<file path="config.mk">
export PLATFORM = ihp-sg13g2
export DESIGN_NAME = floor_request_latch
export DESIGN_NICKNAME = d
export VERILOG_FILES = /design/src/rtl/floor_request_latch.sv
export SDC_FILE = /design/constraint.sdc
export NUM_CORES = 1
export LEC_CHECK = 0
export ABC_AREA = 1
export BUFFER_PORTS_ARGS = -buffer_cell sg13g2_buf_4
export CORE_MARGIN = 30
export CORE_UTILIZATION = 47
export CTS_BUF_LIST = sg13g2_buf_4
export CTS_CLUSTER_SIZE = 7
export DETAILED_ROUTE_END_ITERATION = 10
export GPL_TIMING_DRIVEN = 0
export PLACE_DENSITY = 0.79
export SLEW_MARGIN = 20
export SYNTH_ARGS = -nofsm -noshare
export SYNTH_HDL_FRONTEND = slang
export SYNTH_SLANG_ARGS = --single-unit
export TNS_END_PERCENT = 20
</file>
<file path="constraint.sdc">
create_clock -name clk -period 1.1 [get_ports clk]
set_input_delay 0.055 -clock clk [delete_from_list [all_inputs] [get_ports clk]]
set_output_delay 0.055 -clock clk [all_outputs]
set_load 0.05 [all_outputs]
</file>
<file path="src/rtl/floor_request_latch.sv">
// Floor-call button front end: synchronise, debounce and edge-detect each button,
// then hold a pending request until the elevator services that floor.
module floor_request_latch #(
  parameter int DEBOUNCE_CYCLES = 4,
  parameter int NUM_FLOORS      = 4
) (
  input  logic                  clk,
  input  logic                  reset,
  input  logic [NUM_FLOORS-1:0] btn,
  input  logic                  door_open,
  input  logic [1:0]            curr_floor,
  output logic [NUM_FLOORS-1:0] req,
  output logic [NUM_FLOORS-1:0] lamp,
  output logic [2:0]            req_count
);

  localparam int CW = $clog2(DEBOUNCE_CYCLES + 1);
  localparam logic [CW-1:0] TERM = CW'(DEBOUNCE_CYCLES - 1);

  logic [NUM_FLOORS-1:0] s1, s2, db;
  logic [NUM_FLOORS-1:0] rise, clr, req_next;
  logic [CW-1:0]         cnt [NUM_FLOORS];
  logic [2:0]            count_next;

  always_ff @(posedge clk or posedge reset) begin
    if (reset) begin
      s1 <= '0;
      s2 <= '0;
    end else begin
      s1 <= btn;
      s2 <= s1;
    end
  end

  // A level change is accepted only after DEBOUNCE_CYCLES consecutive mismatching samples.
  always_ff @(posedge clk or posedge reset) begin
    if (reset) begin
      db <= '0;
      for (int i = 0; i < NUM_FLOORS; i++) cnt[i] <= '0;
    end else begin
      for (int i = 0; i < NUM_FLOORS; i++) begin
        if (s2[i] == db[i]) begin
          cnt[i] <= '0;
        end else if (cnt[i] == TERM) begin
          db[i]  <= s2[i];
          cnt[i] <= '0;
        end else begin
          cnt[i] <= cnt[i] + 1'b1;
        end
      end
    end
  end

  // Clear dominates a same-cycle press so a call at the open-door floor is absorbed.
  always_comb begin
    rise       = '0;
    clr        = '0;
    req_next   = '0;
    count_next = '0;
    for (int i = 0; i < NUM_FLOORS; i++) begin
      rise[i]     = s2[i] && !db[i] && (cnt[i] == TERM);
      clr[i]      = door_open && (curr_floor == 2'(i));
      req_next[i] = (req[i] | rise[i]) & ~clr[i];
      count_next  = count_next + {2'b00, req_next[i]};
    end
  end

  always_ff @(posedge clk or posedge reset) begin
    if (reset) begin
      req       <= '0;
      req_count <= '0;
    end else begin
      req       <= req_next;
      req_count <= count_next;
    end
  end

  assign lamp = req;

endmodule

</file>
==> results of run 1 <==
[critical path: stages (launching register included)]
cell      delay (ps)
dfrbpq_2         200
nand2_2           60
nor2_2            90
nand2_2           70
nand2_2           40
nand2b_1         100
nand2_2           70
nand3_1          120
nand2_2           60
nand3_1           70
nand2_1           50
[sequential cells by signal, summed over array words and instances (netlist names)]
name       cells
req_count      3
cnt           12
s2             4
s1             4
db             4
lamp           4
[power groups by stage]
stage / combinational [mW] / clock, mW / sequential, mW
3_3_place_gp: 0.911 / 0 / 2.05
5_1_grt: 1.13 / 0.618 / 2.09
4_1_cts: 0.967 / 0.570 / 2.05
2_1_floorplan: 0.523 / 0 / 2.17
3_5_place_dp: 0.954 / 0 / 2.06
6_report: 1.03 / 0.552 / 2.06
[per-layer routing]
metal	track usage, %	wire, um	vias to the layer above	part of all wire, %
Metal3	5.28	1570	20	41
Metal5	0	0	-	0
Metal1	-	-	514	-
Metal2	7.53	2150	434	56
Metal4	0.211	136	0	3.5
[layout by cell type, fill, tap and decap left out, drive strengths merged]
master | synthesis | layout
o21ai | 1 | 1
a22oi | 1 | 1
nand2b | 1 | 1
buf | 4 | 44
xor2 | 1 | 1
nor2b | 1 | 1
nand2 | 19 | 19
dlygate4sd3 | 0 | 4
inv | 22 | 23
a21oi | 6 | 6
and3 | 1 | 1
xnor2 | 4 | 4
dfrbpq | 31 | 31
nand3 | 7 | 7
nor2 | 20 | 20
nor3 | 8 | 8
mux2 | 1 | 1
[worst max-delay path by stage]
stage	from	end	slack, ps	cells after the start
after global routing	cnt[9]	req_count[1]	-50	10
after detailed placement	cnt[0]	req_count[0]	50	9
after floorplan	lamp[0]	req_count[1]	160	8
after CTS	cnt[0]	req_count[1]	20	10
after global placement	reset	s1[2]	60	2
final	cnt[9]	req_count[1]	50	10
[cell type report]
cell class | count | area (sq um) | area share, %
inverters | 22 | 125 | 4.25
clock inverters | 1 | 5.44 | 0.185
repair buffers | 35 | 435 | 14.8
flip-flops and latches | 31 | 1530 | 51.9
clock buffers | 9 | 131 | 4.43
multi-input cells | 71 | 693 | 23.5
plain buffers | 4 | 29.0 | 0.985
[stage by stage]
step	instances	hold WS [ps]	setup TNS [ps]	instance area (sq um)	total power, mW
after floorplan	128	87.2	0	2340	2.69
after global placement	147	147	0	2620	2.96
after detailed placement	152	148	0	2650	3.02
after CTS	166	83.2	0	2850	3.59
after global routing	173	85.3	-82.4	2950	3.83
final	173	100	0	2950	3.65
[kinds of logic (layout without fill, tap and decap cells)]
group | after synthesis | count (layout)
mux | 1 | 1
compound gates | 8 | 8
simple gates | 57 | 57
buf+inv | 26 | 71
flops | 31 | 31
xor+xnor | 5 | 5
[repair_timing]
| action | in CTS | in global routing |
|---|---|---|
| setup buffers | 0 | 7 |
| gates resized for setup | 0 | 13 |
| hold endpoints to repair | 4 | 0 |
| endpoints found under the setup margin | 0 | 2 |
| hold buffers | 4 | 0 |
==> results.sh, run 1 <==
export IMPL_yosysMostFrequentCell="dfrbpq_1"
export IMPL_insertedDiodeCount=0
export IMPL_cts_sinks=31
export IMPL_dr_pass1_iters=4
export IMPL_cts_htree_levels=3
export IMPL_startpoint_to_endpoint_class_of_the_critical_path="reg -> reg"
export IMPL_final_period_minus_worst_setup_slack_ps=1050
export IMPL_leakagePower_nw=132
export IMPL_tritoncts="done"
export IMPL_drcViolationCount=0
export IMPL_final_max_slew_viols=0
export IMPL_critical_path_reg2reg_endpoint="req_count[1]"
export IMPL_min_from="curr_floor[1]"
export IMPL_power_per_cell_area_mw_per_mm2=1240
export IMPL_die_height_um=131
export IMPL_vias_per_cell=5.60
export IMPL_drt_iter0_markers=42
export IMPL_total_internal_power_mw=2.64
export IMPL_clockPowerShare_pct=15.1
export IMPL_xor_xnor_share_of_the_synthesized_area_pct=3.10
export IMPL_grt_use_total_pct=3.19
export IMPL_ant_nets=0
export IMPL_synth_flop_cell="dfrbpq_1"
export IMPL_dieWidth_um=131
export IMPL_clock_root_buffer="buf_4"
export IMPL_syn2layout_area_growth_pct=26.0
export IMPL_final_count_of_hold_timing_violations=0
export IMPL_tapcell_inserted=0
export IMPL_rsz0062_at_grt="yes"
export IMPL_post_synth_cell_area_avg_sq_um=18.3
export IMPL_worst_ep_required_time_ps=1200
export IMPL_critPathMaxFanout=3
export IMPL_timing_hold_worst_class="in -> reg"
export IMPL_worst_setup_hold_path_clk_slew_ps=40
export IMPL_fin_nets=183
export IMPL_worst_r2r_cell_count=10
export IMPL_grt_pass1_wl_um=5900
export IMPL_share_of_synthesized_cell_area_in_and_or_nand_and_nor_gates_pct=20.9
export IMPL_postSynthRegisterBits=31
export IMPL_io_pins=20
export IMPL_post_route_util_pct=61.8
export IMPL_cts_inserted_buffers=9
export IMPL_final_min_period_over_clock_period_pct=95.4
export IMPL_post_synth_main_area_contributors="dfrbpq_1 (65%), nor2_1 (5.3%), inv_1 (4.4%)"
export IMPL_hold_path_end="lamp[2]"
export IMPL_yosys_mux_area_fraction_pct=0.853
export IMPL_hpwlAfterDp_um=2880
export IMPL_clock_skew_ps=4.97
export IMPL_post_synth_top_area_fraction_pct=64.9
export IMPL_outcome="complete, no violations"
export IMPL_synth_cell_type_count=20
export IMPL_hold_path_depth=2
export IMPL_vdd_ir_drop_worst_uv=14100
export IMPL_grt_pass1_vias=1007
export IMPL_type_of_element_launching_the_critical_path="flip-flop"
export IMPL_compound_cell_area_share_of_the_yosys_netlist_pct=3.64
export IMPL_worst_setup_path_end_kind="flip-flop"
export IMPL_worst_slew_pin_slew_ps=247
export IMPL_synth_largest_area_cell="dfrbpq_1"
export IMPL_post_synth_inst_count=128
export IMPL_power_sequential_fraction_pct=56.6
export IMPL_largest_family_of_logic_cells_by_synthesized_area="simple AND/OR/NAND/NOR gates"
export IMPL_timing_final_setup_violations=0
export IMPL_max_slew_margin_rel_pct=90.1
export IMPL_detailroute_via_count=968
export IMPL_core_sq_mm=0.00477
export IMPL_grt_remaining_overflow=0
export IMPL_number_of_antenna_violations_at_the_first_check_in_global_routing=0
export IMPL_initial_utilization_pct=49.1
export IMPL_total_of_warnings_raised_by_yosys=1
export IMPL_max_cap_viol_count=0
export IMPL_net_switching_share_of_the_total_power_pct=27.5
export IMPL_gp_congestion=0.490
export IMPL_syn_nets=137
export IMPL_synth_commonest_cells="dfrbpq_1 (31), inv_1 (19), nor2_1 (17)"
export IMPL_clock_latency_ps=210
export IMPL_wl_per_cell_um=22.3
export IMPL_placement_rows=18
export IMPL_fillers=255
export IMPL_grt_max_degree=9
export IMPL_buffer_ports_inserted=19
export IMPL_final_critical_path_setup_slack_ps=50.4
export IMPL_synth_cell_area_sq_mm=0.00234
export IMPL_critical_path_arrival_ps=1150
export IMPL_synth_seq_area_share_pct=64.9
export IMPL_floorplan_die_area_sq_mm=0.0170
export IMPL_fanout_violations=0
export IMPL_final_layout_size_suffix_gt1_share_pct=34.1
export IMPL_fmax_ghz=0.953
export IMPL_setup_reg_to_reg_worst_slack_ps=50
export IMPL_detail_route_wirelength_um=3850
export IMPL_cts_root_to_sink_buffers=2
export IMPL_dp_worst_setup_slack_ps=45.3
export IMPL_combPwrFrac_pct=28.3
export IMPL_worst_r2r_startpoint="cnt[9]"
export IMPL_total_switching_power_mw=1.00
Power figures use the tool's default switching activity.
==> inputs of run 2 (changes only) <==
--- a/config.mk
+++ b/config.mk
@@ -13,6 +13,7 @@
 export CTS_CLUSTER_SIZE = 7
 export DETAILED_ROUTE_END_ITERATION = 10
 export GPL_TIMING_DRIVEN = 0
+export MAX_ROUTING_LAYER = Metal4
 export PLACE_DENSITY = 0.79
 export SLEW_MARGIN = 20
 export SYNTH_ARGS = -nofsm -noshare
==> constraint.sdc (replaced) <==
create_clock -name clk -period 1.3 [get_ports clk]
set_input_delay 0.065 -clock clk [delete_from_list [all_inputs] [get_ports clk]]
set_output_delay 0.065 -clock clk [all_outputs]
set_load 0.05 [all_outputs]
==> run 2 against run 1 <==
Critical path type unchanged; first-iteration DRC count decreased by 9.5%; cell count down 4.0%; maximum frequency down 2.0%; non-clock buffer count shrank 7; clock-buffer cell count did not move; wire length fell by 5.8%; highest routed layer unchanged; critical endpoint unchanged; sequential cell count is the same.
==> results.sh, run 2 (synthesis gave the netlist of run 1 again) <==
export IMPL_outcome="complete, no violations"
export IMPL_fanout_violations=0
export IMPL_critPathMaxFanout=3
export IMPL_core_sq_mm=0.00477
export IMPL_cts_sinks=31
export IMPL_buffer_ports_inserted=19
export IMPL_detailroute_via_count=933
export IMPL_die_height_um=131
export IMPL_wl_per_cell_um=21.9
export IMPL_leakagePower_nw=138
export IMPL_max_slew_margin_rel_pct=90.0
export IMPL_critical_path_arrival_ps=1170
export IMPL_number_of_antenna_violations_at_the_first_check_in_global_routing=0
export IMPL_grt_max_degree=9
export IMPL_dieWidth_um=131
export IMPL_grt_use_total_pct=4.42
export IMPL_largest_register_ffs=12
export IMPL_power_per_cell_area_mw_per_mm2=1050
export IMPL_final_min_period_over_clock_period_pct=82.4
export IMPL_grt_remaining_overflow=0
export IMPL_initial_utilization_pct=49.1
export IMPL_multiInputGateArea_sq_um=668
export IMPL_type_of_element_launching_the_critical_path="flip-flop"
export IMPL_detail_route_wirelength_um=3630
export IMPL_insertedDiodeCount=0
export IMPL_worst_slew_pin_slew_ps=250
export IMPL_drcViolationCount=0
export IMPL_startpoint_to_endpoint_class_of_the_critical_path="reg -> reg"
export IMPL_placement_rows=18
export IMPL_final_period_minus_worst_setup_slack_ps=1070
export IMPL_fin_area_sq_mm=0.00285
export IMPL_tritoncts="done"
export IMPL_io_pins=20
export IMPL_detail_route_wirelength_metal2_um=2020
export IMPL_cell_area_placed_sq_mm=0.00265
export IMPL_worst_setup_hold_path_clk_slew_ps=40
export IMPL_tapcell_inserted=0
export IMPL_area_sequential_sq_mm=0.00152
export IMPL_fmax_ghz=0.934
export IMPL_vdd_ir_drop_worst_uv=11900
export IMPL_clock_latency_ps=210
export IMPL_vias_per_cell=5.62
export IMPL_dr_wl_metal4_um=68
export IMPL_cp_buffers_inverters=0
export IMPL_worst_ep_required_time_ps=1400
export IMPL_timing_final_setup_violations=0
export IMPL_final_max_slew_viols=0
export IMPL_critical_path_top_delay_family="simple AND/OR/NAND/NOR gates"
export IMPL_max_cap_viol_count=0
export IMPL_worst_setup_path_end_kind="flip-flop"
export IMPL_grt_pass1_wl_um=5930
export IMPL_fillers=252
export IMPL_floorplan_die_area_sq_mm=0.0170
export IMPL_clock_root_buffer="buf_4"
export IMPL_highest_count_cells_in_the_layout_ignoring_fill_and_taps="dfrbpq_1 (31), buf_4 (28), inv_1 (20)"
export IMPL_clock_skew_ps=3.71
export IMPL_syn2layout_area_growth_pct=21.9
export IMPL_timing_hold_worst_class="in -> reg"
export IMPL_ant_nets=0
export IMPL_hpwlAfterDp_um=2880
export IMPL_metal3WireLength_um=1540
export IMPL_commonest_non_fill_non_tap_cell_in_the_layout="dfrbpq_1"
export IMPL_cts_inserted_buffers=9
export IMPL_largest_register="cnt"
export IMPL_grt_pass1_vias=1007
export IMPL_drt_iter0_markers=38
export IMPL_final_count_of_hold_timing_violations=0
export IMPL_cp_common_cell="nand2_1"
export IMPL_cts_htree_levels=3
export IMPL_fin_nets=176
export IMPL_crit_slowest_cell="dfrbpq_1"
export IMPL_cp_slowest_stage_delay_ps=210
export IMPL_rsz0062_at_grt="no"
export IMPL_crit_path_cell_trace="nand2_2 -> nor2_2 -> nand2_2 -> nand2_1 -> nand2b_1 -> nand2_1 -> nand3_1 -> nand2_1 -> nand3_1 -> nand2_1"
export IMPL_cts_root_to_sink_buffers=2
export IMPL_gp_congestion=0.604
export IMPL_final_layout_size_suffix_gt1_share_pct=27.1
export IMPL_timing_setup_tns_ps=0
export IMPL_dr_pass1_iters=4
-- run 2: changes by cell type in the layout (fill, tap and decap cells not counted), sizes merged --
cell	before	now
buf	44	37
-- run 2: routing by layer --
metal / vias to the layer above / share of wire [%] / global-route usage, %
Metal2: 422 / 56 / 7.58
Metal4: 0 / 1.9 / 0.132
Metal3: 12 / 43 / 5.30
Metal1: 499 / - / -
Metal5: - / 0 / -
-- run 2: final cells by class --
type | count | share of cell area [%]
sequential | 31 | 53.2
multi-input combinational | 71 | 23.4
timing repair buffer | 28 | 13.2
clock buffer | 9 | 4.58
inverter | 22 | 4.39
buffer | 4 | 1.02
clock inverter | 1 | 0.191
-- run 2: report_power, final --
part,internal [mW],switching [mW]
logic,0.314,0.490
clock network,0.255,0.210
registers,1.62,0.106
-- run 2: path summary, 6_finish.rpt --
path                                from      endpoint  slack, ps  cells past startpoint
setup / recovery                  cnt[9]  req_count[1]        230                     10
hold / removal             curr_floor[0]       lamp[0]        100                      3
setup reg to reg                  cnt[9]  req_count[1]        230                     10
hold reg to reg                    s1[1]         s2[1]        190                      0
max in group asynchronous          reset         s1[1]        770                      4
min in group asynchronous          reset        cnt[8]        230                      3
-- run 2: per-stage QoR --
stage	cells	utilization (%)	power, mW	setup slack (ps)	hold slack [ps]
finish	166	59.9	3.00	229	103
global route	166	59.9	3.16	106	92.2
CTS	166	59.9	3.03	222	93.2
detailed placement	152	55.6	2.55	245	158
global placement	147	54.9	2.51	250	157
floorplan	128	-	2.28	362	97.2
-- run 2: repair_timing --
action | 4_1_cts | 5_1_grt
endpoints found under the hold margin | 4 | 0
gates resized for setup | 0 | 0
hold buffers | 4 | 0
setup buffers | 0 | 0
setup endpoints to repair | 0 | 0
-- run 2: tightest hold or removal path, cell delays in order --
cell and delay, ps:
buf_4 70, nor3_1 50, a21oi_2 60
==> inputs of run 3 (changes only) <==
--- a/config.mk
+++ b/config.mk
@@ -14,7 +14,7 @@
 export DETAILED_ROUTE_END_ITERATION = 10
 export GPL_TIMING_DRIVEN = 0
 export MAX_ROUTING_LAYER = Metal4
-export PLACE_DENSITY = 0.79
+export PLACE_DENSITY = 0.82
 export SLEW_MARGIN = 20
 export SYNTH_ARGS = -nofsm -noshare
 export SYNTH_HDL_FRONTEND = slang
==> constraint.sdc (replaced) <==
create_clock -name clk -period 0.9 [get_ports clk]
set_input_delay 0.045 -clock clk [delete_from_list [all_inputs] [get_ports clk]]
set_output_delay 0.045 -clock clk [all_outputs]
set_load 0.05 [all_outputs]
==> run 3 against run 2 <==
The run now ends with negative setup slack unresolved; clock power increased by 53%; largest power group unchanged; register-to-register slack lost 360 ps; first-iteration DRC count fell by 34%; design area is 7.0% higher; sequential power up 46%; sequential share of layout area down 3.0 points; via count rose by 5.5%; core utilization up 4.2 points; die area stayed put; non-clock buffer count is 17 higher; sequential cell count stayed put; global-route usage barely moved.
==> results.sh, run 3 (synthesis gave the netlist of run 1 again) <==
export IMPL_dieWidth_um=131
export IMPL_worst_r2r_cell_count=9
export IMPL_crit_path_start="cnt[9]"
export IMPL_number_of_antenna_violations_at_the_first_check_in_global_routing=0
export IMPL_tritoncts="done"
export IMPL_vdd_ir_drop_worst_uv=12200
export IMPL_detailroute_via_count=984
export IMPL_dr_pass1_iters=4
export IMPL_violated_checks="negative setup slack"
export IMPL_initial_utilization_pct=49.1
export IMPL_leakagePower_nw=126
export IMPL_timing_final_setup_violations=3
export IMPL_detail_route_wirelength_um=3950
export IMPL_fanout_violations=0
export IMPL_largest_register="cnt"
export IMPL_clock_latency_ps=210
export IMPL_worst_hold_slack_across_all_endpoints_ps=87.1
export IMPL_critical_path_arrival_ps=1130
export IMPL_fin_nets=193
export IMPL_critical_path_reg2reg_endpoint="req_count[0]"
export IMPL_drcViolationCount=0
export IMPL_critical_path_endpoint="req_count[0]"
export IMPL_max_cap_viol_count=0
export IMPL_grt_pass1_vias=1035
export IMPL_cts_root_to_sink_buffers=2
export IMPL_max_slew_margin_rel_pct=91.0
export IMPL_grt_remaining_overflow=0
export IMPL_critPathMaxFanout=4
export IMPL_cts_sinks=31
export IMPL_crit_slowest_cell="dfrbpq_2"
export IMPL_largest_register_ffs=12
export IMPL_insertedDiodeCount=0
export IMPL_setup_reg_to_reg_worst_slack_ps=-130
export IMPL_worst_setup_hold_path_clk_slew_ps=40
export IMPL_grt_pass1_wl_um=6140
export IMPL_buffer_ports_inserted=19
export IMPL_final_period_minus_worst_setup_slack_ps=1030
export IMPL_floorplan_die_area_sq_mm=0.0170
export IMPL_finalNonFillerCells=188
export IMPL_vias_per_cell=5.23
export IMPL_worst_ep_required_time_ps=990
export IMPL_drt_iter0_markers=25
export IMPL_ant_nets=0
export IMPL_clock_root_buffer="buf_4"
export IMPL_worst_r2r_startpoint="cnt[9]"
export IMPL_wl_per_cell_um=21.0
export IMPL_post_route_util_pct=64.0
export IMPL_cts_inserted_buffers=9
export IMPL_outcome="complete, but fails checks"
export IMPL_placement_rows=18
export IMPL_fmax_ghz=0.968
export IMPL_cts_htree_levels=3
export IMPL_clock_skew_ps=3.13
export IMPL_timing_hold_worst_class="in -> reg"
export IMPL_worst_setup_path_end_kind="flip-flop"
export IMPL_final_max_slew_viols=0
export IMPL_final_min_period_over_clock_period_pct=115
export IMPL_final_layout_size_suffix_gt1_share_pct=33.5
export IMPL_type_of_element_launching_the_critical_path="flip-flop"
export IMPL_commonest_non_fill_non_tap_cell_in_the_layout="buf_4"
export IMPL_worst_slew_pin_slew_ps=226
export IMPL_tapcell_inserted=0
export IMPL_area_sequential_sq_mm=0.00153
export IMPL_grt_use_total_pct=4.47
export IMPL_final_count_of_hold_timing_violations=0
export IMPL_core_sq_mm=0.00477
export IMPL_hpwlAfterDp_um=2950
export IMPL_gp_congestion=0.601
export IMPL_final_critical_path_setup_slack_ps=-133
export IMPL_syn2layout_area_growth_pct=30.5
export IMPL_cp_slowest_stage_delay_ps=190
export IMPL_fillers=250
export IMPL_cp_common_cell="nand2_2"
export IMPL_rsz0062_at_grt="yes"
export IMPL_io_pins=20
export IMPL_die_height_um=131
export IMPL_crit_path_cell_trace="nand2_2 -> nor2_2 -> nand2_2 -> a21oi_2 -> nand2_2 -> buf_1 -> nand3_1 -> nand2_2 -> xor2_1"
export IMPL_power_per_cell_area_mw_per_mm2=1490
export IMPL_placedCellCount=152
export IMPL_multiInputGateArea_sq_um=700
export IMPL_grt_max_degree=9
export IMPL_startpoint_to_endpoint_class_of_the_critical_path="reg -> reg"
export IMPL_highest_count_cells_in_the_layout_ignoring_fill_and_taps="buf_4 (28), inv_1 (25), buf_1 (25)"
## run 3: changes by cell type in the layout (fill, tap and decap cells not counted), sizes merged
| cell | before | now |
|---|---|---|
| inv | 23 | 28 |
| buf | 37 | 54 |
## run 3: worst min-delay path by stage
stage,start,endpoint,cells after the start
2_1_floorplan,btn[0],s1[0],0
3_3_place_gp,btn[2],s1[2],1
3_5_place_dp,btn[2],s1[2],1
4_1_cts,curr_floor[0],lamp[0],3
6_report,curr_floor[0],lamp[0],3
5_1_grt,curr_floor[0],lamp[0],3
## run 3: cell type report
type	instances	share of cell area [%]
Sequential cell	31	50.2
Multi-Input combinational cell	71	22.9
Timing Repair Buffer	45	16.5
Clock buffer	9	4.28
Inverter	22	4.10
Clock inverter	6	1.07
Buffer	4	0.951
## run 3: power breakdown
group	total [mW]	switching, mW	internal, mW
registers	2.52	0.152	2.37
clock network	0.713	0.328	0.385
logic	1.31	0.780	0.529
## run 3: what timing repair did
action	in CTS	in global routing
pin swaps	7	16
resized for setup	7	9
endpoints found under the setup margin	3	4
endpoints found under the hold margin	4	0
setup buffers	7	10
hold buffers	4	0
## run 3: stage by stage
stage	setup WS [ps]	area [sq um]	TNS [ps]	total power, mW
6_report	-133	3050	-386	4.55
5_1_grt	-207	3050	-602	4.75
4_1_cts	-135	2950	-352	4.49
3_5_place_dp	-147	2660	-885	3.69
3_3_place_gp	-107	2620	-3330	3.62
2_1_floorplan	1.14	2340	0	3.29
## run 3: critical path, delay by kind of cell, from the launching register on
| kind | cells | cell delay (ps) |
|---|---|---|
| and+or+nand+nor | 6 | 420 |
| DFF | 1 | 190 |
| AOI/OAI and AO/OA | 1 | 110 |
| xor gates and xnor gates | 1 | 100 |
| buffers and inverters | 1 | 90 |
## run 3: per-layer routing
metal / track usage (%) / wire (um)
Metal5: - / 0
Metal4: 0 / 72
Metal3: 4.32 / 1420
Metal2: 9.14 / 2460
